## config.mk

```make
export PLATFORM = ihp-sg13g2
export DESIGN_NAME = pipe_stage_reg
export DESIGN_NICKNAME = d
export VERILOG_FILES = /design/src/rtl/cpu_pkg.sv /design/src/rtl/pipe_entry.sv /design/src/rtl/pipe_stage_reg.sv
export SDC_FILE = /design/constraint.sdc
export NUM_CORES = 1
export LEC_CHECK = 0
export ABC_CLOCK_PERIOD_IN_PS = 1750
export BUFFER_PORTS_ARGS = -buffer_cell sg13g2_buf_4
export CORE_MARGIN = 24
export CORE_UTILIZATION = 35
export DETAILED_ROUTE_END_ITERATION = 10
export HOLD_SLACK_MARGIN = 0.05
export PLACE_DENSITY = 0.63
export SLEW_MARGIN = 25
export SYNTH_ARGS = -nofsm -noshare
export SYNTH_HDL_FRONTEND = slang
export SYNTH_HIERARCHICAL = 1
export SYNTH_SLANG_ARGS = --single-unit
```

## constraint.sdc

```tcl
create_clock -name clk -period 1.75 [get_ports clk]
set_clock_uncertainty 0.15 [all_clocks]
set_input_delay 0.35 -clock clk [delete_from_list [all_inputs] [get_ports clk]]
set_output_delay 0.35 -clock clk [all_outputs]
set_load 0.05 [all_outputs]
```

## src/rtl/cpu_pkg.sv

```systemverilog
// ---------------------------------------------------------------------------
// cpu_pkg
//   Shared definitions for the CPU pipeline slice.
//   - Default widths of the pipeline register fields (control, data, dest).
//   - Bit positions of the individual control signals inside the ctrl field.
//   - State encoding of a pipeline stage register and a helper that maps a
//     state to the number of beats it holds.
// ---------------------------------------------------------------------------
package cpu_pkg;

  // Default field widths
  localparam int CPU_CTRL_W = 32'sd6;
  localparam int CPU_DATA_W = 32'sd32;
  localparam int CPU_ADDR_W = 32'sd4;

  // Control field layout: {reg_write, mem_write, mem_to_reg, alu_src, alu_ctl[1:0]}
  localparam int CTRL_REG_WRITE_BIT  = 32'sd5;
  localparam int CTRL_MEM_WRITE_BIT  = 32'sd4;
  localparam int CTRL_MEM_TO_REG_BIT = 32'sd3;
  localparam int CTRL_ALU_SRC_BIT    = 32'sd2;
  localparam int CTRL_ALU_CTL_MSB    = 32'sd1;
  localparam int CTRL_ALU_CTL_LSB    = 32'sd0;

  // Stage state; the encoding equals the number of held beats
  typedef enum logic [1:0] {
    ST_EMPTY = 2'd0,
    ST_ONE   = 2'd1,
    ST_TWO   = 2'd2
  } stage_state_e;

  // Number of beats held in a given state
  function automatic logic [1:0] state_to_occ(input stage_state_e st);
    logic [1:0] occ;
    case (st)
      ST_EMPTY: occ = 2'd0;
      ST_ONE:   occ = 2'd1;
      ST_TWO:   occ = 2'd2;
      default:  occ = 2'd0;
    endcase
    return occ;
  endfunction

endpackage

```

## src/rtl/pipe_entry.sv

```systemverilog
// ---------------------------------------------------------------------------
// pipe_entry
//   One pipeline beat register (ctrl, data, waddr held together).
//   Ports:
//     clk, reset        - clock, asynchronous active-high reset (clears beat)
//     load              - capture d_* on the rising edge
//     clear             - zero the beat on the rising edge (wins over load)
//     d_ctrl/d_data/d_waddr - beat to capture
//     q_ctrl/q_data/q_waddr - held beat
// ---------------------------------------------------------------------------
module pipe_entry
  import cpu_pkg::*;
#(
  parameter int CTRL_W = CPU_CTRL_W,
  parameter int DATA_W = CPU_DATA_W,
  parameter int ADDR_W = CPU_ADDR_W
) (
  input  logic              clk,
  input  logic              reset,
  input  logic              load,
  input  logic              clear,
  input  logic [CTRL_W-1:0] d_ctrl,
  input  logic [DATA_W-1:0] d_data,
  input  logic [ADDR_W-1:0] d_waddr,
  output logic [CTRL_W-1:0] q_ctrl,
  output logic [DATA_W-1:0] q_data,
  output logic [ADDR_W-1:0] q_waddr
);

  // Beat storage: clear has priority so an empty entry always reads as zero
  always_ff @(posedge clk or posedge reset) begin
    if (reset) begin
      q_ctrl  <= '0;
      q_data  <= '0;
      q_waddr <= '0;
    end else if (clear) begin
      q_ctrl  <= '0;
      q_data  <= '0;
      q_waddr <= '0;
    end else if (load) begin
      q_ctrl  <= d_ctrl;
      q_data  <= d_data;
      q_waddr <= d_waddr;
    end
  end

endmodule

```

## src/rtl/pipe_stage_reg.sv

```systemverilog
// ---------------------------------------------------------------------------
// pipe_stage_reg
//   Valid/ready pipeline stage register carrying {ctrl, data, waddr}.
//   SKID=1: two entries (head + skid), in_ready is a register output.
//   SKID=0: one entry, in_ready = out_ready || !out_valid.
//   Ports:
//     clk, reset            - clock, asynchronous active-high reset
//     in_valid/in_ready     - upstream handshake
//     in_ctrl/data/waddr    - incoming beat
//     flush                 - synchronous squash of every held/incoming beat
//     out_valid/out_ready   - downstream handshake
//     out_ctrl/data/waddr   - oldest held beat, all-zero when out_valid=0
//     occupancy             - number of held beats (0..2)
// ---------------------------------------------------------------------------
module pipe_stage_reg
  import cpu_pkg::*;
#(
  parameter int CTRL_W = CPU_CTRL_W,
  parameter int DATA_W = CPU_DATA_W,
  parameter int ADDR_W = CPU_ADDR_W,
  parameter int SKID   = 32'sd1
) (
  input  logic              clk,
  input  logic              reset,
  input  logic              in_valid,
  output logic              in_ready,
  input  logic [CTRL_W-1:0] in_ctrl,
  input  logic [DATA_W-1:0] in_data,
  input  logic [ADDR_W-1:0] in_waddr,
  input  logic              flush,
  output logic              out_valid,
  input  logic              out_ready,
  output logic [CTRL_W-1:0] out_ctrl,
  output logic [DATA_W-1:0] out_data,
  output logic [ADDR_W-1:0] out_waddr,
  output logic [1:0]        occupancy
);

  stage_state_e      state_r;
  stage_state_e      state_next_s;
  logic              out_valid_r;
  logic [1:0]        occupancy_r;
  logic              in_ready_r;

  logic              accept_s;
  logic              emit_s;
  logic              head_load_s;
  logic              head_clear_s;
  logic              head_sel_skid_s;
  logic              skid_load_s;
  logic              skid_clear_s;

  logic [CTRL_W-1:0] head_d_ctrl_s;
  logic [DATA_W-1:0] head_d_data_s;
  logic [ADDR_W-1:0] head_d_waddr_s;
  logic [CTRL_W-1:0] skid_q_ctrl_s;
  logic [DATA_W-1:0] skid_q_data_s;
  logic [ADDR_W-1:0] skid_q_waddr_s;

  assign accept_s  = in_valid && in_ready;
  assign emit_s    = out_valid_r && out_ready;
  assign out_valid = out_valid_r;
  assign occupancy = occupancy_r;

  // Next-state and entry load/clear decode; flush overrides everything
  always_comb begin
    state_next_s    = state_r;
    head_load_s     = 1'b0;
    head_clear_s    = 1'b0;
    head_sel_skid_s = 1'b0;
    skid_load_s     = 1'b0;
    skid_clear_s    = 1'b0;
    if (flush) begin
      state_next_s = ST_EMPTY;
      head_clear_s = 1'b1;
      skid_clear_s = 1'b1;
    end else begin
      case (state_r)
        ST_EMPTY: begin
          if (accept_s) begin
            head_load_s  = 1'b1;
            state_next_s = ST_ONE;
          end else begin
            state_next_s = ST_EMPTY;
          end
        end
        ST_ONE: begin
          if (accept_s && emit_s) begin
            // Old beat leaves while the new one takes its place
            head_load_s  = 1'b1;
            state_next_s = ST_ONE;
          end else if (accept_s) begin
            // Only reachable with a skid entry: pass-through ready
            // guarantees an emit whenever ONE accepts
            if (SKID != 32'sd0) begin
              skid_load_s  = 1'b1;
              state_next_s = ST_TWO;
            end else begin
              state_next_s = ST_ONE;
            end
          end else if (emit_s) begin
            head_clear_s = 1'b1;
            state_next_s = ST_EMPTY;
          end else begin
            state_next_s = ST_ONE;
          end
        end
        ST_TWO: begin
          if (emit_s) begin
            // Skid beat moves up to the output on the same edge
            head_load_s     = 1'b1;
            head_sel_skid_s = 1'b1;
            skid_clear_s    = 1'b1;
            state_next_s    = ST_ONE;
          end else begin
            state_next_s = ST_TWO;
          end
        end
        default: begin
          state_next_s = ST_EMPTY;
          head_clear_s = 1'b1;
          skid_clear_s = 1'b1;
        end
      endcase
    end
  end

  // Head entry source: the skid entry when draining TWO, otherwise the input
  always_comb begin
    if (head_sel_skid_s) begin
      head_d_ctrl_s  = skid_q_ctrl_s;
      head_d_data_s  = skid_q_data_s;
      head_d_waddr_s = skid_q_waddr_s;
    end else begin
      head_d_ctrl_s  = in_ctrl;
      head_d_data_s  = in_data;
      head_d_waddr_s = in_waddr;
    end
  end

  // Stage FSM with registered valid, occupancy and ready
  always_ff @(posedge clk or posedge reset) begin
    if (reset) begin
      state_r     <= ST_EMPTY;
      out_valid_r <= 1'b0;
      occupancy_r <= 2'd0;
      in_ready_r  <= 1'b0;
    end else begin
      state_r     <= state_next_s;
      out_valid_r <= (state_next_s != ST_EMPTY);
      occupancy_r <= state_to_occ(state_next_s);
      in_ready_r  <= (state_next_s != ST_TWO);
    end
  end

  pipe_entry #(
    .CTRL_W (CTRL_W),
    .DATA_W (DATA_W),
    .ADDR_W (ADDR_W)
  ) u_head_entry (
    .clk     (clk),
    .reset   (reset),
    .load    (head_load_s),
    .clear   (head_clear_s),
    .d_ctrl  (head_d_ctrl_s),
    .d_data  (head_d_data_s),
    .d_waddr (head_d_waddr_s),
    .q_ctrl  (out_ctrl),
    .q_data  (out_data),
    .q_waddr (out_waddr)
  );

  generate
    if (SKID != 32'sd0) begin : g_skid
      assign in_ready = in_ready_r;

      pipe_entry #(
        .CTRL_W (CTRL_W),
        .DATA_W (DATA_W),
        .ADDR_W (ADDR_W)
      ) u_skid_entry (
        .clk     (clk),
        .reset   (reset),
        .load    (skid_load_s),
        .clear   (skid_clear_s),
        .d_ctrl  (in_ctrl),
        .d_data  (in_data),
        .d_waddr (in_waddr),
        .q_ctrl  (skid_q_ctrl_s),
        .q_data  (skid_q_data_s),
        .q_waddr (skid_q_waddr_s)
      );
    end else begin : g_pass
      logic skid_unused_s;

      // in_ready_r is 0 in reset and 1 afterwards (TWO is never entered),
      // so it keeps in_ready low while reset is held
      assign in_ready       = in_ready_r && (out_ready || !out_valid_r);
      assign skid_q_ctrl_s  = '0;
      assign skid_q_data_s  = '0;
      assign skid_q_waddr_s = '0;
      assign skid_unused_s  = skid_load_s ^ skid_clear_s;
    end
  endgenerate

endmodule

```

======== Yosys cells after proc, flatten, opt, wreduce, memory -nomap -nowiden ========
Cells that the tools add are included.
W data, S select, Z words.
storage, ports and cells
  output and inout port bits .............. 46
  input bits .............................. 47
  register bits after elaboration ......... 90
cells by class
  reduce and logical (&&, ||, !) cells .... 9
  multiplexer cells ....................... 39
  equal/unequal tests ..................... 5
operators with widths
  kind                  count
  $mux W32              5
  $mux W6               5
  $mux W4               5
  $mux W1               15
  $mux W2               4
  $pmux W2 S3           1
  $reduce_bool A2 Y1    3
  $eq A2 B1 Y1 const B  2
  $eq A2 B2 Y1 const B  2
  $pmux W1 S2           2
  $pmux W2 S2           1
  $reduce_or A2 Y1      2
  $logic_and A1 B1 Y1   3
  $pmux W1 S3           1
  $logic_not A2 Y1      1
  $ne A2 B2 Y1 const B  1

======== Logic depth before layout (Yosys ltp) ========
Gate-level depths: netlist (run 1).
  word-level depth ........................ 8
  gate-level depth with buffers ........... 8
  mapped depth without buffers ............ 6

======== Hierarchy ========
The synthesis (run 1) kept the hierarchy.
modules (own cells, without submodules)
  module          seq. area each (µm²)  area each (µm²)  times used  cells an instance
  pipe_entry      2057.5                3538.1           2           183
  pipe_stage_reg  196.0                 1313.6           1           76

======== Worst setup path before layout (run 1) ========
OpenSTA, ideal clock, no wires.
  path kind ............................... reg-to-reg
  from .................................... register occupancy[0] (netlist name)
  to ...................................... register g_skid.u_skid_entry.q_data[20]
  slack ................................... 0.233 ns
  period minus slack after synthesis ...... 1.517 ns
  path buffers ............................ 2
  required time ........................... 1.476 ns
  setup time .............................. 0.124 ns
  data arrival time ....................... 1.243 ns
  stages on the path, launching flop included .. 7
  cells stage by stage .................... dfrbpq_1 nand2_1 nor4_1 buf_16 buf_8 nand2_1 a21oi_2
RTL lines
  element                 RTL line          text
  end signal: assignment  pipe_entry.sv:42  q_data <= d_data;
  end: declaration        pipe_entry.sv:26  output logic [DATA_W-1:0] q_data,

======== Worst setup path in the final report (run 1) ========
  from .................................... input port flush
  to ...................................... register g_skid.u_skid_entry.q_data[23]
on the way
  cells in the longest elaborated chain, start to end .. 2
  elaborated cells on any way between the ends .. 4
ends and longest elaborated chain
  element                       RTL line              text
  start: declaration            pipe_stage_reg.sv:30  input logic flush,
  $mux W1                       pipe_stage_reg.sv:73  if (flush) begin
  via skid_load_s               pipe_stage_reg.sv:50  logic skid_load_s;
  $reduce_bool A2 Y1 (no line)  n/a
The timed path passes the listed nets, and every way through them passes these cells.
A chain may end at the register's enable or synchronous reset.

==> results.toml, run 1 <==
[logic_synthesis]
syn_avg_cell_area_um2 = 19.0
yosysTopAreaCell = "dfrbpq_1"
syn_area_um2 = 8390
synth.area.top_cells = "dfrbpq_1 (51%), nand2b_1 (9.2%), mux2_1 (8.7%)"
synthFlopType = "dfrbpq_1"
syn_inst = 442
yosys.cell_types.count = 24
synth-seq-cells = 88
yosysWarnings = 5
syn_nets = 489
yosys-top-cells-count = "dfrbpq_1 (88), nand2_1 (88), nand2b_1 (85)"
yosys.area.top_type_share_pct = 51.4
seq_area_frac_synth_pct = 51.4

[die]
die_area_um2 = 41100
row_count = 40
start_util_pct = 35.9
tapCellCount = 0
die_h_um = 203
coreArea_um2 = 23400
ios = 93
die_w_um = 203

[worst_setup_path]
rrSetupSlack_ps = 320
required_ps = 1770
end_kind = "register"
crit_type = "in -> reg"
start_kind = "primary input"
cp_data_arrival_time_ps = 1610
cp_max_fo = 7

[power]
p_sw_share_pct = 17.7
switchingPower_w = 0.000961
p_leak_nw = 869
cellPowerDensity_nw_per_um2 = 510
p_int_w = 0.00447
clkPwrFrac_pct = 37.2
ir_worst_vdd_uv = 6720
p_comb_share_pct = 10.2
pwr-share-seq_pct = 52.6
total_power_w = 0.00543

[clock_network]
clkLatencyLatePin_ps = 300
cts_inserted_buffers = 17
clk_pin_slew_ps = 30
postCtsSetupRepairBufs = 0
clockBufferDepth = 2
cts_max_level = 4
cts_resized = 0
postCtsHoldBufs = 2
cts-root-buf = "buf_8"
cts_tree = "done"
cts.sinks = 88

[timing]
period_share_pct = 90.8
slew_headroom_pct = 89.2
grt_setup_unrepaired = "false"
worst_slew_pin_slew_ps = 270
hold_viol_final = 0
fanout_violations = 1
fin_crit_ps = 1590
fin_setup_tns_ps = 0
setup_ws_ps = 160
drv_slew = 0
finalSetupViolCount = 0
fmax_mhz = 629

[finish]
syn2layout_area_growth_pct = 26.8
area.sequential_um2 = 4310
fin_nets = 649
fillers = 1395
multi_input_area_um2 = 3360
diodes = 0
final_cells = 608
drive_above_1_share_pct = 29.4
fin_util_pct = 45.5

[routing]
remaining_drc_errors = 0
vias = 3488
antenna_left = 0
via_per_inst = 5.74
routed-wl-metal3_um = 7170
drtIter0Drc = 163
wl_per_cell_um = 26.6
drtPass1Iterations = 4
metal2_length_um = 8870
metal4_length_um = 123
wl_um = 16200

[hold_path]
hold_path_class = "in -> reg"

[global_routing]
grt-ovfl-total = 0
grt_pass1_wl_um = 25400
track_usage_pct = 5.43
grt_start_max_net_pins = 17
antenna_found_initial = 0
grt_pass1_vias = 3873

[outcome]
status = "finished with violations"
failed_checks = "max-fanout violations"

[place]
port_buffers = 92
dp_hpwl_um = 12700
place_inst = 576
pre_cts_ws_ps = 91.1
place_congestion = 0.517

[run]
cap_violations = 0
power by group through the flow:
stage	logic [W]	registers [W]	clock network, W
final	0.000551	0.00286	0.00202
after global routing	0.000597	0.00286	0.00214
after CTS	0.000552	0.00286	0.00206
after detailed placement	0.000548	0.00288	0
after global placement	0.000540	0.00288	0
after floorplan	0.000274	0.00297	0
layout by cell type (no fill, tap or decap), drive strengths merged:
master       synthesis  final
nor3                 1      1
buf                 33    184
nor2b                1      1
mux2                42     42
nor4                 1      1
nand2b              85     85
o21ai                1      1
inv                  3     11
dlygate4sd3          0      7
a21oi               88     88
nand2               89     89
nor2                 2      2
a221oi               1      1
or3                  1      1
a21o                 4      4
dfrbpq              88     88
nand3                1      1
and2                 1      1
path summary, 6_finish.rpt:
path / from / depth (start not counted) / to
setup / recovery: flush / 7 / g_skid.u_skid_entry/q_data[23]
hold / removal: in_data[1] / 3 / g_skid.u_skid_entry/q_data[1]
setup reg to reg: in_ready / 9 / u_head_entry/q_ctrl[0]
hold reg to reg: g_skid.u_skid_entry/q_data[10] / 2 / g_skid.u_skid_entry/q_data[10]
max in group asynchronous: reset / 4 / g_skid.u_skid_entry/q_data[24]
min in group asynchronous: reset / 2 / in_ready
kinds of logic (layout without fill, tap and decap cells):
| kind of cell | count (synthesis) | count (layout) | synth area share [%] |
|---|---|---|---|
| AND/OR/NAND/NOR | 182 | 182 | 17.9 |
| AO/OA/AOI/OAI | 94 | 94 | 13.0 |
| flip-flops | 88 | 88 | 51.4 |
| multiplexers | 42 | 42 | 9.13 |
| buffers and inverters | 36 | 202 | 8.56 |
critical path: stages:
cell           delay [ps]
dlygate4sd3_1         360
buf_4                  90
nor4_1                220
buf_1                 240
buf_1                 180
nand2b_1              110
a21oi_2                50
cell type report:
type | instances | area share, %
Sequential cell | 88 | 40.5
Clock inverter | 8 | 0.409
Inverter | 3 | 0.153
Clock buffer | 17 | 7.04
Multi-Input combinational cell | 318 | 31.6
Timing Repair Buffer | 174 | 20.3
registers in the layout (all words and copies together) (netlist names):
register and cells:
g_skid.u_skid_entry/q_waddr 4, g_skid.u_skid_entry/q_data 32, u_head_entry/q_data 32, u_head_entry/q_ctrl 6, g_skid.u_skid_entry/q_ctrl 6, u_head_entry/q_waddr 4
occupancy 2, in_ready 1, out_valid 1
layer usage:
layer	global-route usage, %	up-vias	part of all wire (%)
Metal5	0	-	0.074
Metal4	0	2	0.76
Metal3	8.75	34	44
Metal2	13.5	1586	55
Metal1	-	1866	-
per-stage QoR:
stage,hold WS [ps],area [um2]
after detailed placement,145,9730
after CTS,57.4,10600
after global routing,52.2,10600
final,75.0,10600
after floorplan,129,8390
after global placement,139,9730
Note: power is estimated with default switching activity, not from simulation.
==> run 2: changes to the inputs <==
- ABC_AREA: unset -> 1
==> run 2 against run 1 <==
Compared with the run above:
- the run still ends with max-fanout violations unresolved
- final cell count down 2.3%
- register-to-register slack lost 120 ps
- utilization increased by 0.36 points
- final area grew 0.80%
- die area decreased by 0.15%
- wire length is 1.8% higher
- maximum frequency grew 2.8%
- worst setup slack improved by 44 ps
- critical path depth is 3 higher
- largest power group unchanged
==> results.toml, run 2 <==
[routing]
drtIter0Drc = 138
vias = 3376
antenna_left = 0
drtPass1Iterations = 4
wl_per_cell_um = 27.7
via_per_inst = 5.68
wl_um = 16500
remaining_drc_errors = 0

[worst_setup_path]
rr_endpoint = "u_head_entry/q_data[10]"
rr_startpoint = "occupancy[0]"
required_ps = 1780
crit_type = "reg -> reg"
cp_max_fo = 8
start_kind = "register"
reg2reg_depth = 10
rrSetupSlack_ps = 200
cp_data_arrival_time_ps = 1580
end_kind = "register"

[outcome]
failed_checks = "max-fanout violations"
status = "finished with violations"

[hold_path]
hold_path_class = "in -> reg"
hold_start = "in_data[9]"
holdPathEnd = "g_skid.u_skid_entry/q_data[9]"
hold_depth = 3

[clock_network]
cts-root-buf = "buf_8"
cts_max_level = 4
postCtsHoldBufs = 0
cts_inserted_buffers = 17
cts_resized = 0
cts.sinks = 88
postCtsSetupRepairBufs = 0
clkLatencyLatePin_ps = 300
cts_tree = "done"
clk_pin_slew_ps = 30
clockBufferDepth = 2

[logic_synthesis]
synth_most_common_cell = "nand2_2"
seq_area_frac_synth_pct = 51.5
syn_nets = 496
yosys-top-cells-count = "nand2_2 (163), dfrbpq_1 (88), nand3_1 (86)"
syn_inst = 449
synth-seq-cells = 88
yosysTopAreaCell = "dfrbpq_1"
syn_avg_cell_area_um2 = 18.6
synthFlopType = "dfrbpq_1"
yosys.cell_types.count = 15
yosys.area.top_type_share_pct = 51.5
synth.area.top_cells = "dfrbpq_1 (51%), nand2_2 (21%), nand3_1 (9.3%)"
syn_area_um2 = 8370
yosysWarnings = 5

[timing]
drv_slew = 0
fmax_mhz = 647
finalSetupViolCount = 0
fin_crit_ps = 1550
fanout_violations = 1
hold_viol_final = 0
fin_setup_tns_ps = 0
grt_setup_unrepaired = "false"
period_share_pct = 88.3
worst_slew_pin_slew_ps = 244
slew_headroom_pct = 90.3

[die]
row_count = 40
tapCellCount = 0
die_area_um2 = 41100
die_h_um = 203
start_util_pct = 35.8
ios = 93
coreArea_um2 = 23400
die_w_um = 203

[place]
dpl_cell_area_um2 = 9850
place_congestion = 0.523
port_buffers = 92
dp_hpwl_um = 12800

[power]
ir_worst_vdd_uv = 8570
p_int_w = 0.00446
clkPwrFrac_pct = 36.9
pwr-share-seq_pct = 52.6
switchingPower_w = 0.00102
p_sw_share_pct = 18.6
p_comb_share_pct = 10.5
cellPowerDensity_nw_per_um2 = 511
p_leak_nw = 888

[global_routing]
antenna_found_initial = 0
grt_start_max_net_pins = 17
grt_pass1_wl_um = 25800
grt-ovfl-total = 0
track_usage_pct = 5.54
grt_pass1_vias = 3787

[finish]
final_cell_mix = "nand2_2 (163), buf_4 (101), dfrbpq_1 (88)"
syn2layout_area_growth_pct = 28.1
fin_util_pct = 45.9
final_common_cell = "nand2_2"
diodes = 0
fin_nets = 635
drive_above_1_share_pct = 53.2
fillers = 1337
design_area_um2 = 10700
largest_registers = "g_skid.u_skid_entry/q_data x32, u_head_entry/q_data x32"

[run]
cap_violations = 0
## run 2: cell types whose count changed after synthesis, moves of 40 or more
cell | before | now
a21oi_1 | 48 | 2
a21oi_2 | 40 | 0
nand2_1 | 88 | 16
nand2_2 | 1 | 163
nand2b_1 | 85 | 0
nand3_1 | 1 | 86
## run 2: worst max path at each step
stage | start | endpoint | slack, ps
2_1_floorplan | occupancy[0] | u_head_entry/q_data[10] | 300
3_3_place_gp | in_valid | u_head_entry/q_ctrl[4] | 100
3_5_place_dp | in_valid | u_head_entry/q_data[10] | 60
4_1_cts | occupancy[0] | u_head_entry/q_data[10] | 210
5_1_grt | occupancy[0] | u_head_entry/q_data[29] | 70
6_report | occupancy[0] | u_head_entry/q_data[10] | 200
## run 2: kinds of logic (layout without fill, tap and decap cells)
kind of cell,count (synthesis),after routing,synth area share [%]
simple gates,273,273,32.8
buf+inv,42,187,6.18
compound gates,4,4,0.433
mux,42,42,9.14
flops,88,88,51.5
## run 2: power groups by stage
| stage | combinational (W) | sequential (W) | clock, W |
|---|---|---|---|
| 2_1_floorplan | 0.000243 | 0.00301 | 0 |
| 3_3_place_gp | 0.000570 | 0.00291 | 0 |
| 3_5_place_dp | 0.000576 | 0.00291 | 0 |
| 4_1_cts | 0.000577 | 0.00288 | 0.00206 |
| 5_1_grt | 0.000621 | 0.00289 | 0.00215 |
| 6_report | 0.000574 | 0.00288 | 0.00202 |
## run 2: layout make-up
class | instances | area (um2) | share of cell area (%)
clock buffer | 17 | 749 | 6.99
inverter | 12 | 70.8 | 0.660
multi-input combinational | 319 | 3550 | 33.1
sequential | 88 | 4310 | 40.2
clock inverter | 8 | 43.5 | 0.406
timing repair buffer | 150 | 2010 | 18.7
## run 2: critical path: stages (launching register included)
cell and delay, ps:
dfrbpq_1 230, inv_4 40, nor2_1 110, nand2_1 100
nand2_1 60, a21oi_1 70, nor2_1 140, buf_1 170
buf_1 180, nand3_1 130, nand2_2 50
## run 2: layer usage
layer | wire [um] | global-route usage (%)
Metal5 | 0 | 0
Metal4 | 70 | 0
Metal3 | 7210 | 8.73
Metal2 | 9190 | 14.0
## run 2: stage by stage
stage	instances	setup slack, ps	hold slack, ps	total power [W]
2_1_floorplan	449	305	115	0.00325
3_3_place_gp	564	101	126	0.00348
3_5_place_dp	564	58.9	129	0.00348
4_1_cts	589	212	60.2	0.00552
5_1_grt	594	68.7	50.3	0.00565
6_report	594	204	81.2	0.00548
==> run 3: changes to the inputs <==
- RECOVER_POWER: unset -> 25
==> run 3 against run 2 <==
Compared with the run above:
- the run still ends with max-fanout violations unresolved
- worst hold slack barely moved
- non-clock buffer count unchanged
- register-to-register slack barely moved
- largest cell class unchanged
- largest power group unchanged
- highest routed layer unchanged
==> results.toml, run 3 (synthesized netlist as in run 2, its figures left out) <==
[timing]
finalSetupViolCount = 0
grt_setup_unrepaired = "false"
fin_crit_ps = 1550
worst_slew_pin_slew_ps = 244
slew_headroom_pct = 90.3
hold_viol_final = 0
fmax_mhz = 646
fanout_violations = 1
drv_slew = 0
fin_hold_ws_ps = 81.2
period_share_pct = 88.5
fin_setup_tns_ps = 0

[power]
cellPowerDensity_nw_per_um2 = 512
p_leak_nw = 889
ir_worst_vdd_uv = 8570

[clock_network]
cts_inserted_buffers = 17
clkLatencyLatePin_ps = 300
cts_max_level = 4
cts-root-buf = "buf_8"
clockBufferDepth = 2
cts_resized = 0
cts_tree = "done"
clk_pin_slew_ps = 30
cts.sinks = 88

[worst_setup_path]
start_kind = "register"
required_ps = 1780
end_kind = "register"
cp_data_arrival_time_ps = 1580
cp_max_fo = 8
crit_type = "reg -> reg"

[finish]
syn2layout_area_growth_pct = 27.7
final_cells = 594
fillers = 1339
drive_above_1_share_pct = 52.5
fin_nets = 635
final_cell_mix = "nand2_2 (163), buf_4 (99), dfrbpq_1 (88)"
diodes = 0
final_common_cell = "nand2_2"
largest_registers = "g_skid.u_skid_entry/q_data x32, u_head_entry/q_data x32"

[die]
coreArea_um2 = 23400
die_area_um2 = 41100
row_count = 40
start_util_pct = 35.8
tapCellCount = 0
die_w_um = 203
die_h_um = 203
ios = 93

[place]
place_congestion = 0.523
place_inst = 564
dp_hpwl_um = 12800
port_buffers = 92

[global_routing]
grt_pass1_wl_um = 25800
track_usage_pct = 5.54
grt_start_max_net_pins = 17
grt_pass1_vias = 3787
antenna_found_initial = 0
grt-ovfl-total = 0

[outcome]
failed_checks = "max-fanout violations"
status = "finished with violations"

[routing]
drtPass1Iterations = 4
antenna_left = 0
drtIter0Drc = 132
vias = 3384
wl_per_cell_um = 27.8
via_per_inst = 5.70
wl_um = 16500
remaining_drc_errors = 0

[run]
cap_violations = 0

[hold_path]
hold_path_class = "in -> reg"
## run 3: worst paths after layout
path / cells past startpoint / to / slack (ps) / from
min in group asynchronous: 2 / out_valid / 210 / reset
setup / recovery: 10 / u_head_entry/q_data[10] / 200 / occupancy[0]
max in group asynchronous: 4 / u_head_entry/q_data[24] / 580 / reset
hold reg to reg: 2 / g_skid.u_skid_entry/q_data[23] / 140 / g_skid.u_skid_entry/q_data[23]
hold / removal: 3 / g_skid.u_skid_entry/q_data[9] / 80 / in_data[9]
setup reg to reg: 10 / u_head_entry/q_data[10] / 200 / occupancy[0]
## run 3: final cells by class
type | count | area [um2] | share of cell area (%)
Clock buffer | 17 | 749 | 7.01
Clock inverter | 8 | 43.5 | 0.407
Sequential cell | 88 | 4310 | 40.3
Inverter | 12 | 70.8 | 0.662
Timing Repair Buffer | 150 | 1970 | 18.5
Multi-Input combinational cell | 319 | 3550 | 33.2
## run 3: per-stage QoR
stage	power [W]	cell area, um2	setup slack, ps	util (%)
after floorplan	0.00325	8370	305	-
after global placement	0.00348	9850	101	42.2
after detailed placement	0.00348	9850	58.9	42.2
after CTS	0.00552	10600	212	45.6
after global routing	0.00565	10700	68.7	45.8
final	0.00548	10700	201	45.8
## run 3: worst max-delay path, stage by stage (launching register included)
cell and delay, ps:
dfrbpq_1 230, inv_4 40, nor2_1 110, nand2_1 100
nand2_1 60, a21oi_1 70, nor2_1 150, buf_1 170
buf_1 180, nand3_1 130, nand2_2 50
## run 3: where the power goes
part / internal, W / switching, W
logic: 0.000233 / 0.000338
registers: 0.00284 / 0.0000413
clock network: 0.00138 / 0.000642
total: 0.00445 / 0.00102
## run 3: what timing repair did
| action | 4_1_cts | 5_1_grt |
|---|---|---|
| setup buffers | 0 | 0 |
| hold endpoints to repair | 0 | 5 |
| hold buffers | 0 | 5 |
| setup endpoints to repair | 0 | 0 |
## run 3: metal layers
| layer | routed length [um] | up-vias | global-route usage [%] |
|---|---|---|---|
| Metal5 | 0 | - | 0 |
| Metal4 | 54 | 0 | 0 |
| Metal3 | 7250 | 15 | 8.73 |
| Metal2 | 9200 | 1544 | 14.0 |
| Metal1 | - | 1825 | - |
